<file path="config.mk">
export PLATFORM = ihp-sg13g2
export DESIGN_NAME = vrf_op_sequencer
export DESIGN_NICKNAME = d
export VERILOG_FILES = /design/src/rtl/vrf_op_sequencer.sv
export SDC_FILE = /design/constraint.sdc
export NUM_CORES = 1
export LEC_CHECK = 0
export ABC_AREA = 1
export BUFFER_PORTS_ARGS = -buffer_cell sg13g2_buf_2
export CAP_MARGIN = 20
export CORE_UTILIZATION = 45
export CTS_BUF_LIST = sg13g2_buf_8
export DETAILED_ROUTE_END_ITERATION = 7
export PLACE_DENSITY_LB_ADDON = 0.25
export SKIP_LAST_GASP = 1
export SLEW_MARGIN = 20
export SYNTH_ARGS = -nofsm -noshare
export SYNTH_HDL_FRONTEND = slang
export SYNTH_SLANG_ARGS = --single-unit
</file>
<file path="constraint.sdc">
create_clock -name clock -period 3 [get_ports clock]
set_input_delay 0.3 -clock clock [delete_from_list [all_inputs] [get_ports clock]]
set_output_delay 0.3 -clock clock [all_outputs]
set_load 0.01 [all_outputs]
</file>
<file path="src/rtl/vrf_op_sequencer.sv">
// Lane-wise vector op sequencer for the 4-entry vector register file.
// Each accepted command reads two source registers, computes a per-lane
// result (add/sub with optional unsigned saturation, move, splat) and
// issues exactly one VRF write, with a fixed four-cycle op time.
//
// state | meaning
// IDLE  | waiting for a command, cmd_ready high
// READ  | source addresses on vreg1/vreg2, operands captured at edge
// EXEC  | per-lane result computed into vdataw at edge
// WRITE | VRFWrite/done asserted for one cycle, op retired
module vrf_op_sequencer #(
  parameter int LANE_W = 8,
  parameter int LANES  = 4,
  parameter int CNT_W  = 16
) (
  input  logic                      clock,
  input  logic                      reset,
  input  logic                      cmd_valid,
  output logic                      cmd_ready,
  input  logic [1:0]                cmd_op,
  input  logic                      cmd_sat,
  input  logic [1:0]                cmd_vd,
  input  logic [1:0]                cmd_vs1,
  input  logic [1:0]                cmd_vs2,
  input  logic [LANE_W-1:0]         cmd_imm,
  output logic [1:0]                vreg1,
  output logic [1:0]                vreg2,
  input  logic [LANE_W*LANES-1:0]   vdata1,
  input  logic [LANE_W*LANES-1:0]   vdata2,
  output logic [1:0]                vregw,
  output logic [LANE_W*LANES-1:0]   vdataw,
  output logic                      VRFWrite,
  output logic                      busy,
  output logic                      done,
  output logic [CNT_W-1:0]          op_count
);

  localparam int VW = LANE_W * LANES;

  localparam logic [1:0] OP_VADD   = 2'd0;
  localparam logic [1:0] OP_VSUB   = 2'd1;
  localparam logic [1:0] OP_VMOV   = 2'd2;

  typedef enum logic [1:0] {IDLE, READ, EXEC, WRITE} state_t;

  state_t state, next_state;

  logic [1:0]        op_q;
  logic              sat_q;
  logic [1:0]        vd_q;
  logic [LANE_W-1:0] imm_q;
  logic [VW-1:0]     op_a, op_b;
  logic [VW-1:0]     result;

  // State register; reset aborts any op in flight.
  always_ff @(posedge clock or posedge reset) begin
    if (reset) state <= IDLE;
    else       state <= next_state;
  end

  // Next-state and handshake decode.
  always_comb begin
    next_state = state;
    cmd_ready  = 1'b0;
    case (state)
      IDLE: begin
        cmd_ready = ~reset;
        if (cmd_valid) next_state = READ;
      end
      READ:    next_state = EXEC;
      EXEC:    next_state = WRITE;
      WRITE:   next_state = IDLE;
      default: next_state = IDLE;
    endcase
  end

  // Each lane has its own adder with one extra bit for carry/borrow,
  // so nothing propagates across lane boundaries.
  for (genvar i = 0; i < LANES; i++) begin : g_lane
    logic [LANE_W-1:0] a, b;
    logic [LANE_W:0]   sum, diff;
    logic [LANE_W-1:0] lane_res;
    assign a    = op_a[i*LANE_W +: LANE_W];
    assign b    = op_b[i*LANE_W +: LANE_W];
    assign sum  = {1'b0, a} + {1'b0, b};
    assign diff = {1'b0, a} - {1'b0, b};
    assign lane_res = (op_q == OP_VADD) ? ((sat_q && sum[LANE_W])  ? {LANE_W{1'b1}} : sum[LANE_W-1:0]) :
                      (op_q == OP_VSUB) ? ((sat_q && diff[LANE_W]) ? {LANE_W{1'b0}} : diff[LANE_W-1:0]) :
                      (op_q == OP_VMOV) ? a : imm_q;
    assign result[i*LANE_W +: LANE_W] = lane_res;
  end

  // Command latch, operand capture, result/write-port registers and counter.
  always_ff @(posedge clock or posedge reset) begin
    if (reset) begin
      op_q     <= '0;
      sat_q    <= 1'b0;
      vd_q     <= '0;
      imm_q    <= '0;
      vreg1    <= '0;
      vreg2    <= '0;
      op_a     <= '0;
      op_b     <= '0;
      vregw    <= '0;
      vdataw   <= '0;
      op_count <= '0;
    end else begin
      case (state)
        IDLE: begin
          if (cmd_valid) begin
            op_q  <= cmd_op;
            sat_q <= cmd_sat;
            vd_q  <= cmd_vd;
            imm_q <= cmd_imm;
            vreg1 <= cmd_vs1;
            vreg2 <= cmd_vs2;
          end
        end
        READ: begin
          op_a <= vdata1;
          op_b <= vdata2;
        end
        EXEC: begin
          vregw  <= vd_q;
          vdataw <= result;
        end
        WRITE:   op_count <= op_count + CNT_W'(1);
        default: ;
      endcase
    end
  end

  assign VRFWrite = (state == WRITE);
  assign done     = (state == WRITE);
  assign busy     = (state != IDLE);

endmodule
</file>
==> Word-level counts from Yosys, hierarchy flattened <==
Index checks and enable logic that the tools add are counted.
{ "op_classes": {"addsub": 9, "n_eq_ne": 6, "muxes": 23, "n_bitwise": 1, "n_reduce_logical": 12} }
{ "op_table": {"columns": ["cell", "n"], "rows": [
  ["$mux W8", 20],
  ["$add A8 B8 Y9", 4],
  ["$sub A8 B8 Y9", 4],
  ["$add A16 B1 Y16 const B", 1],
  ["$logic_and A1 B1 Y1", 8],
  ["$pmux W2 S4", 1],
  ["$eq A2 B2 Y1 const B", 3],
  ["$eq A2 B1 Y1 const B", 2],
  ["$logic_not A2 Y1", 2],
  ["$mux W2", 1],
  ["$ne A2 B2 Y1 const B", 1],
  ["$reduce_and A2 Y1", 1],
  ["$reduce_bool A2 Y1", 1],
  ["$mux W1", 1],
  ["$not A1 Y1", 1]
]} }
{ "word_totals": {"register_bits": 133, "inputBits": 84, "output_inout_bits": 58, "word_cells": 63} }

==> Logic depth before layout (Yosys ltp) <==
Gate-level depths: netlist of the first run.
{ "logic_depth": {"ltp_word": 5, "mapped_depth": 20, "ltp_nobuf": 20} }

==> Worst setup path before layout of the first run <==
OpenSTA, ideal clock, no wires.
{ "synth_timing": {"path_kind": "register to register", "start": "register op_a[17]", "end": "register vdataw[19]", "setup_ps": 117, "arrival_ps": 1287, "required_ps": 2883, "path_slack_ps": 1596, "path_stages_with_launch": 21, "n_path_buf": 1, "period_less_slack_ps": 1404, "path_cell_list": "dfrbpq_1 buf_16 xor2_1 nand2_2 nand2_2 nand2_2 nand2_2 nand2_2 nand2_2 nand2_2 nand2_2 nand2_2 nand2_2 nand2_2 nand2_2 nand2_2 nand2_2 nand2_2 nand3_1 nand2_2 nand2_2"} }
{ "synth_between": {"elab_chain_len": 5, "elab_cells_between_ends": 8, "cone_classes": "add/sub: 2; mux: 4; reduce/logical: 2"} }
{ "synth_lines": {"columns": ["element", "line", "rtl"], "rows": [
  ["start, declared", "52", "logic [VW-1:0] op_a, op_b;"],
  ["start signal, assigned", "120", "op_a <= vdata1;"],
  ["$sub A8 B8 Y9", "86", "assign diff = {1'b0, a} - {1'b0, b};"],
  ["$logic_and A1 B1 Y1", "88", "(op_q == OP_VSUB) ? ((sat_q && diff[LANE_W]) ? {LANE_W{1'b0}} : diff[LANE_W-1:0]) :"],
  ["$mux W8 (2 in series)", "88", null],
  ["$mux W8 (*)", "87", "assign lane_res = (op_q == OP_VADD) ? ((sat_q && sum[LANE_W]) ? {LANE_W{1'b1}} : sum[LANE_W-1:0]) :"],
  ["end signal, assigned", "125", "vdataw <= result;"],
  ["end, declared", "31", "output logic [LANE_W*LANES-1:0] vdataw,"]
]} }
Every way passes the cells marked *; elsewhere a longest branch is shown, timed or not.
A chain may end at the register's enable or synchronous reset.

==> Final worst setup path of the first run <==
{ "layout_timing": {"start": "register op_a[0]", "end": "register vdataw[5]"} }
Same word-level chain as after synthesis.

==> results of run 1 <==
kinds of logic (layout without fill, tap and decap cells):
logic type             Yosys count  in the layout
AO/OA/AOI/OAI                  125            125
multiplexers                    48             48
flip-flops                     133            133
AND/OR/NAND/NOR                421            421
buffers and inverters          111            330
XOR/XNOR                        95             95
worst register-to-register path, stage by stage, from the launching register on:
cell      delay (ns)
dfrbpq_1        0.23
nor2_1          0.09
o21ai_1         0.16
nand2_1         0.09
nand2_2         0.05
nand2_2         0.05
nand2_2         0.04
nand2_2         0.05
nand2_2         0.04
nand2_2         0.05
nand2_2         0.05
nand3_1         0.10
a21oi_2         0.19
nand2_1         0.09
a21oi_1         0.11
nand2_2         0.08
nand2_2         0.03
registers in the layout, indices dropped and copies added, names as in the netlist:
name,flops
vdataw,32
sat_q,1
op_b,32
op_q,2
vreg2,2
imm_q,8
state,2
vregw,2
vd_q,2
op_count,16
vreg1,2
op_a,32
final cells by class:
| cell class | instances | area [um^2] |
|---|---|---|
| Multi-Input combinational cell | 689 | 7198 |
| Sequential cell | 133 | 6516 |
| Clock inverter | 5 | 27.22 |
| Clock buffer | 49 | 1156 |
| Fill cell | 1832 | 15020 |
| Inverter | 76 | 439.1 |
| Timing Repair Buffer | 200 | 1709 |
cell usage after synthesis, types with 11 or more instances:
library cell	n	area (um^2)
dfrbpq_1	133	6516
a21oi_1	72	653.2
nor2_1	50	362.9
inv_1	68	370.1
nand3_1	40	362.9
nand2b_1	13	117.9
o21ai_1	48	435.5
xor2_1	26	377.4
buf_1	18	130.6
nand2_2	161	1753
mux2_1	45	816.5
xnor2_1	69	1002
nand2_1	145	1052
buf_8	11	259.5
metrics by stage:
step	setup slack, ns	area [um^2]
after CTS	1.356	17040
after global routing	1.206	17040
after floorplan	0.2197	14720
after global placement	1.359	15860
after detailed placement	1.364	15860
final	1.371	17040
final timing paths:
path / start / endpoint / cells after the start
max: op_a[0] / vdataw[5] / 16
min: vdata2[9] / op_b[9] / 3
max reg2reg: op_a[0] / vdataw[5] / 16
min reg2reg: op_count[15] / op_count[15] / 1
max in group asynchronous: reset / op_b[21] / 5
min in group asynchronous: reset / imm_q[7] / 2
routing by layer:
metal,track usage,share of wire,vias to the layer above
Metal5,0,0,-
Metal2,0.1865,0.50,2742
Metal1,-,-,3499
Metal4,0.0003798,0.0071,0
Metal3,0.1477,0.49,52
==> run summary, run 1 <==
clk sinks: 133
Final #Nets: 1,233
Metal3 wire len: 14,040 um
total gr overflow: 0
RSZ-0062 raised after global routing: no
Clock Skew: 0.007837 ns
CP most frequent cell: nand2_2
Min Clock Period, post-route: 1.629 ns
number of global-route vias before repair: 6,803
kind of critical path: flip-flop to flip-flop
CP peak stage delay: 0.23 ns
Layout Cells excl Fill: 1,152
Hold Crit Class: input pin to flip-flop
initial detailed-routing violation count: 231
failing checks: fanout limit
syn nets: 1,017
setup TNS: 0 ns
Max-slew headroom: 0.7759
first-pass GRT wire length: 44,100 um
Final Util: 0.5316
post-synthesis compound-gate area fraction: 0.07878
die area: 0.04659 mm^2
P&R area growth vs syn: 15.82%
htree depth: 5
Post-Syn Instances: 933
leading cell type in the layout, fill and taps excluded: nand2_2
Vias: 6,293
flops & latches, synth: 133
Ys Warns: 1
Final setup viols: 0
Chip Height: 215.8 um
post-cts resize count: 0
Inserted Diodes: 0
WHS: 0.1718 ns
slowest CP cell: dfrbpq_1
TritonCTS clock tree: built
Startpoint Class: flip-flop
dpl hpwl: 21,800 um
Avg Cell Area, Syn: 15.77 um^2
worst path cell trace: nor2_1 > o21ai_1 > nand2_1 > nand2_2 > nand2_2 > nand2_2 > nand2_2 > nand2_2 > nand2_2 > nand2_2 > nand3_1 > a21oi_2 > nand2_1 > a21oi_1 > nand2_2 > nand2_2
I/O pin cnt: 142
period utilisation layout: 0.5431
Metal4 wire length: 202 um
Placed Cells: 1,098
Chip Width: 215.8 um
largest family of logic cells by synthesized area: simple AND/OR/NAND/NOR gates
Worst Tran Pin Value: 0.5620 ns
status: finished with violations
number of I/O port buffers: 141
routed vias/inst: 5.463
Clock Latency Late Sink: 0.31 ns
Fin. Hold Viols: 0
CP Buf/Inv Count: 0
gr usage total: 0.08285
ratio of cells with drive above 1 in the final layout: 0.3281
Num CTS Buffers: 49
pin count of the biggest net entering global routing: 17
CTS Hold Bufs: 0
reg-to-reg setup timing slack: 1.37 ns
DRT Pass-1 Iters: 4
core footprint: 0.03206 mm^2
antenna violations before repair: 0
Rows: 47
wire length on Metal2: 14,270 um
routed wire length: 28,500 um
Post-synth top flop: dfrbpq_1
Simple-Gate Fraction of Synth Area: 0.2571
Tapcells: 0
max-fanout violation count: 1
Max Freq: 0.6137 GHz
WL/cell: 24.74 um
count of cell types in the netlist: 25
Max Buffers Root-to-Sink: 3
Max Cap Viol: 0
delay-heaviest family, CP: simple AND/OR/NAND/NOR gates
CTS clk-pin slew, worst paths: 0.03 ns
max-slew violation count: 0
starting density of the core: 0.4590
Residual DRC: 0
critical path fanouts, max: 8
Post-CTS Setup Bufs: 0
ANT nets after route: 0
mux share of post-synthesis cell area: 0.05955
CP required: 3.19 ns
most frequent cells in the layout: 161 x nand2_2, 145 x nand2_1, 142 x buf_2, 133 x dfrbpq_1, 73 x inv_1
register area share after synthesis: 0.4427
clk root buf: buf_8
Netlist Area Pre-Place: 0.01472 mm^2
GPL Wtd Cong: 0.5454
CP endpoint kind: flip-flop
Worst EP arrival: 1.82 ns
XOR/XNOR Fraction of Synth Area: 0.09370
Power of run 1 is left out: the tool's default activity adds up to more than one toggle a clock period on the data nets, which glitch-free logic cannot reach.
==> inputs of run 2 (changes only) <==
clock period = 1.61 ns   (was 3 ns; I/O delays follow)
==> run 2 against run 1 <==
Against the previous run:
- the run still ends with fanout limit unresolved
- final cell count grew 5.4%
- die area unchanged
- maximum frequency rose by 6.7%
- clock-buffer cell count is the same
- critical path depth up 2
- non-clock buffer count is 62 higher
- cell area up 4.1%
- critical endpoint is now vdataw[1]
==> run summary, run 2 (synthesis results as in run 1) <==
status: finished with violations
failing checks: fanout limit
DRT Pass-1 Iters: 4
worst setup path startpoint: op_b[1]
Max Freq: 0.6549 GHz
CP most frequent cell: nand2_2
kind of critical path: flip-flop to flip-flop
Inserted Diodes: 0
Clock Skew: 0.006317 ns
Placed Cells: 1,146
routed vias/inst: 5.374
critical path fanouts, max: 8
TritonCTS clock tree: built
Max Buffers Root-to-Sink: 3
Clock Latency Late Sink: 0.30 ns
dpl hpwl: 22,960 um
R2R cell count: 18
die area: 0.04659 mm^2
core footprint: 0.03206 mm^2
ANT nets after route: 0
period utilisation layout: 0.9484
Residual DRC: 0
Hold Crit Class: input pin to flip-flop
leading cell type in the layout, fill and taps excluded: nand2_2
total gr overflow: 0
I/O pin cnt: 142
Startpoint Class: flip-flop
Final Util: 0.5536
RSZ-0062 raised after global routing: yes
setup TNS: 0 ns
worst path cell trace: inv_2 > nor2_2 > o21ai_1 > nand2_1 > nand2_2 > nand2_2 > nand2_2 > nand2_2 > nand2_2 > nand2_2 > nand2_2 > nand3_1 > a21oi_2 > buf_8 > nand2_1 > a21oi_1 > nand2_2 > nand2_2
antenna violations before repair: 0
max-slew violation count: 0
Final #Nets: 1,295
Rows: 47
Post-DP Area: 0.01626 mm^2
initial detailed-routing violation count: 221
hold_sp: vdata2[8]
FF-to-FF End: vdataw[1]
ratio of cells with drive above 1 in the final layout: 0.3558
number of I/O port buffers: 141
Hold Path Sink: op_b[8]
CP endpoint kind: flip-flop
WL/cell: 24.32 um
slowest CP cell: dfrbpq_2
CP peak stage delay: 0.19 ns
final instance area: 0.01775 mm^2
Fin. Hold Viols: 0
r2r startpoint: op_b[1]
Chip Width: 215.8 um
max-fanout violation count: 1
Final setup viols: 0
first-pass GRT wire length: 45,170 um
clk root buf: buf_8
reg-to-reg setup timing slack: 0.08 ns
Worst Tran Pin Value: 0.3008 ns
number of global-route vias before repair: 7,001
gr usage total: 0.08502
Min Clock Period, post-route: 1.527 ns
Layout Cells excl Fill: 1,214
GPL Wtd Cong: 0.5366
Worst EP arrival: 1.72 ns
Max Cap Viol: 0
htree depth: 5
CTS clk-pin slew, worst paths: 0.03 ns
Worst Hold Path Cells: 3
most frequent cells in the layout: 168 x nand2_2, 148 x buf_2, 138 x nand2_1, 120 x dfrbpq_1, 104 x buf_1
pin count of the biggest net entering global routing: 17
Vias: 6,524
routed wire length: 29,520 um
largest registers: op_a: 32 flops, op_b: 32 flops, vdataw: 32 flops
clk sinks: 133
Num CTS Buffers: 49
P&R area growth vs syn: 20.61%
Tapcells: 0
CP required: 1.80 ns
Chip Height: 215.8 um
starting density of the core: 0.4590
Max-slew headroom: 0.8800
## run 2: area by class of cell
class,count,area [um^2]
Clock buffer,49,1156
Clock inverter,5,27.22
Fill cell,1828,14310
Inverter,76,446.3
Multi-Input combinational cell,689,7294
Sequential cell,133,6539
Timing Repair Buffer,262,2288
## run 2: timing repair
action / CTS / global route
hold buffers: 0 / 0
pin swaps: 2 / 16
resized for setup: 0 / 40
endpoints found under the setup margin: 3 / 32
setup buffers: 2 / 12
## run 2: metrics by stage
stage / hold slack [ns] / setup slack (ns)
after global placement: 0.2715 / 0.02815
after global routing: 0.01591 / -0.03851
final: 0.03677 / 0.08303
after floorplan: 0.2617 / 0.07872
after CTS: 0.01778 / 0.02696
after detailed placement: 0.2747 / 0.007085
## run 2: worst max-delay path by stage
stage / to / slack (ns)
finish: vdataw[1] / 0.08
floorplan: imm_q[0] / 0.08
CTS: vdataw[0] / 0.03
global route: vdataw[5] / -0.04
detailed placement: vdataw[23] / 0.007
global placement: vdataw[23] / 0.03
## run 2: critical path, delay by kind of cell (launching register included)
| kind | cells | cell delay [ns] |
|---|---|---|
| DFF | 1 | 0.19 |
| buffers and inverters | 2 | 0.16 |
| AOI/OAI and AO/OA | 3 | 0.36 |
| and+or+nand+nor | 13 | 0.69 |
## run 2: routing by layer
metal   GRT usage  routed length [um]
Metal2     0.1921               14990
Metal3     0.1513               14270
Metal4          0                 260
Metal5          0                   0
Power of run 2 is left out for the same reason.
==> inputs of run 3 (changes only) <==
CELL_PAD_IN_SITES_DETAIL_PLACEMENT = 0   (was not set)
CELL_PAD_IN_SITES_GLOBAL_PLACEMENT = 1   (was not set)
CTS_CLUSTER_DIAMETER = 50   (was not set)
PLACE_DENSITY_LB_ADDON = 0.1   (was 0.25)
==> run 3 against run 2 <==
Against the previous run:
- the flow still finishes with violations (fanout limit)
- final cell count grew 1.4%
- non-clock buffer count grew 17
- sequential cell count is the same
- hold slack is essentially flat
- clock skew is essentially flat
- setup slack gained 0.0046 ns
- via count grew 1.7%
- core utilization grew 0.15 points
- critical path depth shrank 1
- critical path type unchanged
==> run summary, run 3 (synthesis results as in run 1) <==
status: finished with violations
failing checks: fanout limit
Worst EP arrival: 1.71 ns
CP required: 1.80 ns
WL/cell: 24.60 um
htree depth: 5
final instance area: 0.01780 mm^2
Residual DRC: 0
starting density of the core: 0.4590
Inserted Diodes: 0
DRT Pass-1 Iters: 4
routed wire length: 30,280 um
Final #Nets: 1,312
ANT nets after route: 0
Rows: 47
Clock Skew: 0.006035 ns
Max Buffers Root-to-Sink: 3
Hold Crit Class: input pin to flip-flop
gr usage total: 0.08693
number of global-route vias before repair: 7,133
Vias: 6,636
clk sinks: 133
core footprint: 0.03206 mm^2
CTS clk-pin slew, worst paths: 0.03 ns
RSZ-0062 raised after global routing: yes
dpl hpwl: 23,370 um
setup TNS: 0 ns
total gr overflow: 0
GPL Wtd Cong: 0.5557
Chip Height: 215.8 um
kind of critical path: flip-flop to flip-flop
Post-DP Area: 0.01638 mm^2
Num CTS Buffers: 49
Min Clock Period, post-route: 1.522 ns
critical path fanouts, max: 6
Final setup viols: 0
leading cell type in the layout, fill and taps excluded: nand2_2
Clock Latency Late Sink: 0.30 ns
Fin. Hold Viols: 0
number of I/O port buffers: 141
Max-slew headroom: 0.8842
max-slew violation count: 0
Final Util: 0.5551
initial detailed-routing violation count: 222
die area: 0.04659 mm^2
antenna violations before repair: 0
routed vias/inst: 5.391
Chip Width: 215.8 um
pin count of the biggest net entering global routing: 17
period utilisation layout: 0.9456
CP endpoint kind: flip-flop
P&R area growth vs syn: 20.95%
WHS: 0.03724 ns
Startpoint Class: flip-flop
largest registers: op_a: 32 flops, op_b: 32 flops, vdataw: 32 flops
max-fanout violation count: 1
Tapcells: 0
Max Cap Viol: 0
most frequent cells in the layout: 163 x nand2_2, 148 x buf_2, 143 x nand2_1, 127 x buf_1, 123 x dfrbpq_1
ratio of cells with drive above 1 in the final layout: 0.3379
Max Freq: 0.6569 GHz
TritonCTS clock tree: built
first-pass GRT wire length: 46,120 um
Worst Tran Pin Value: 0.2903 ns
I/O pin cnt: 142
clk root buf: buf_8
==> run 3: cell count changes in the layout (fill, tap and decap cells not counted), moves of 3 or more <==
cell / delta
buf_1: +23
buf_4: -5
nand2_1: +5
nand2_2: -5
dfrbpq_1: +3
dfrbpq_2: -3
inv_2: -3
==> run 3: stage by stage <==
stage                     std cells  setup WS [ns]
after CTS                      1216        0.04038
after floorplan                 933        0.07872
after detailed placement       1162        0.05530
final                          1231        0.08766
after global placement         1162        0.08611
after global routing           1231       -0.04906
==> run 3: final cells by class <==
| class | instances | area (um^2) |
|---|---|---|
| fillers | 1906 | 14260 |
| inverters | 76 | 446.3 |
| repair buffers | 279 | 2359 |
| clock inverters | 5 | 27.22 |
| multi-input cells | 689 | 7278 |
| clock buffers | 49 | 1156 |
| flip-flops and latches | 133 | 6534 |
==> run 3: worst paths after layout <==
kind                              start           end  slack, ns  depth (start not counted)
max                             op_a[9]    vdataw[10]       0.09                         17
min                           vdata2[9]       op_b[9]       0.04                          3
max reg2reg                     op_a[9]    vdataw[10]       0.09                         17
min reg2reg                op_count[15]  op_count[15]       0.28                          1
max in group asynchronous         reset      op_b[18]       0.93                          4
min in group asynchronous         reset       vd_q[0]       0.15                          2
==> run 3: critical path, cell delays in order, from the launching register on <==
cell      delay [ns]
dfrbpq_2        0.22
nor2_2          0.05
o21ai_1         0.12
buf_1           0.10
buf_1           0.06
buf_1           0.06
buf_1           0.06
buf_1           0.06
buf_1           0.07
buf_1           0.07
buf_1           0.07
buf_1           0.06
buf_1           0.07
xnor2_1         0.09
nand2_1         0.09
a21oi_2         0.08
nand2_2         0.07
nand2_2         0.03
==> run 3: per-layer routing <==
layer / wire length (um) / vias to the layer above / track usage / share of wire
Metal5: 0 / - / 0 / 0
Metal4: 450 / 0 / 0 / 0.015
Metal3: 14360 / 61 / 0.1536 / 0.47
Metal2: 15480 / 2906 / 0.1978 / 0.51
Metal1: - / 3669 / - / -
==> run 3: timing repair <==
item / 4_1_cts / 5_1_grt
resized for setup: 0 / 31
setup buffers: 0 / 15
endpoints found under the setup margin: 0 / 32
hold buffers: 0 / 0
Power of run 3 is left out for the same reason.
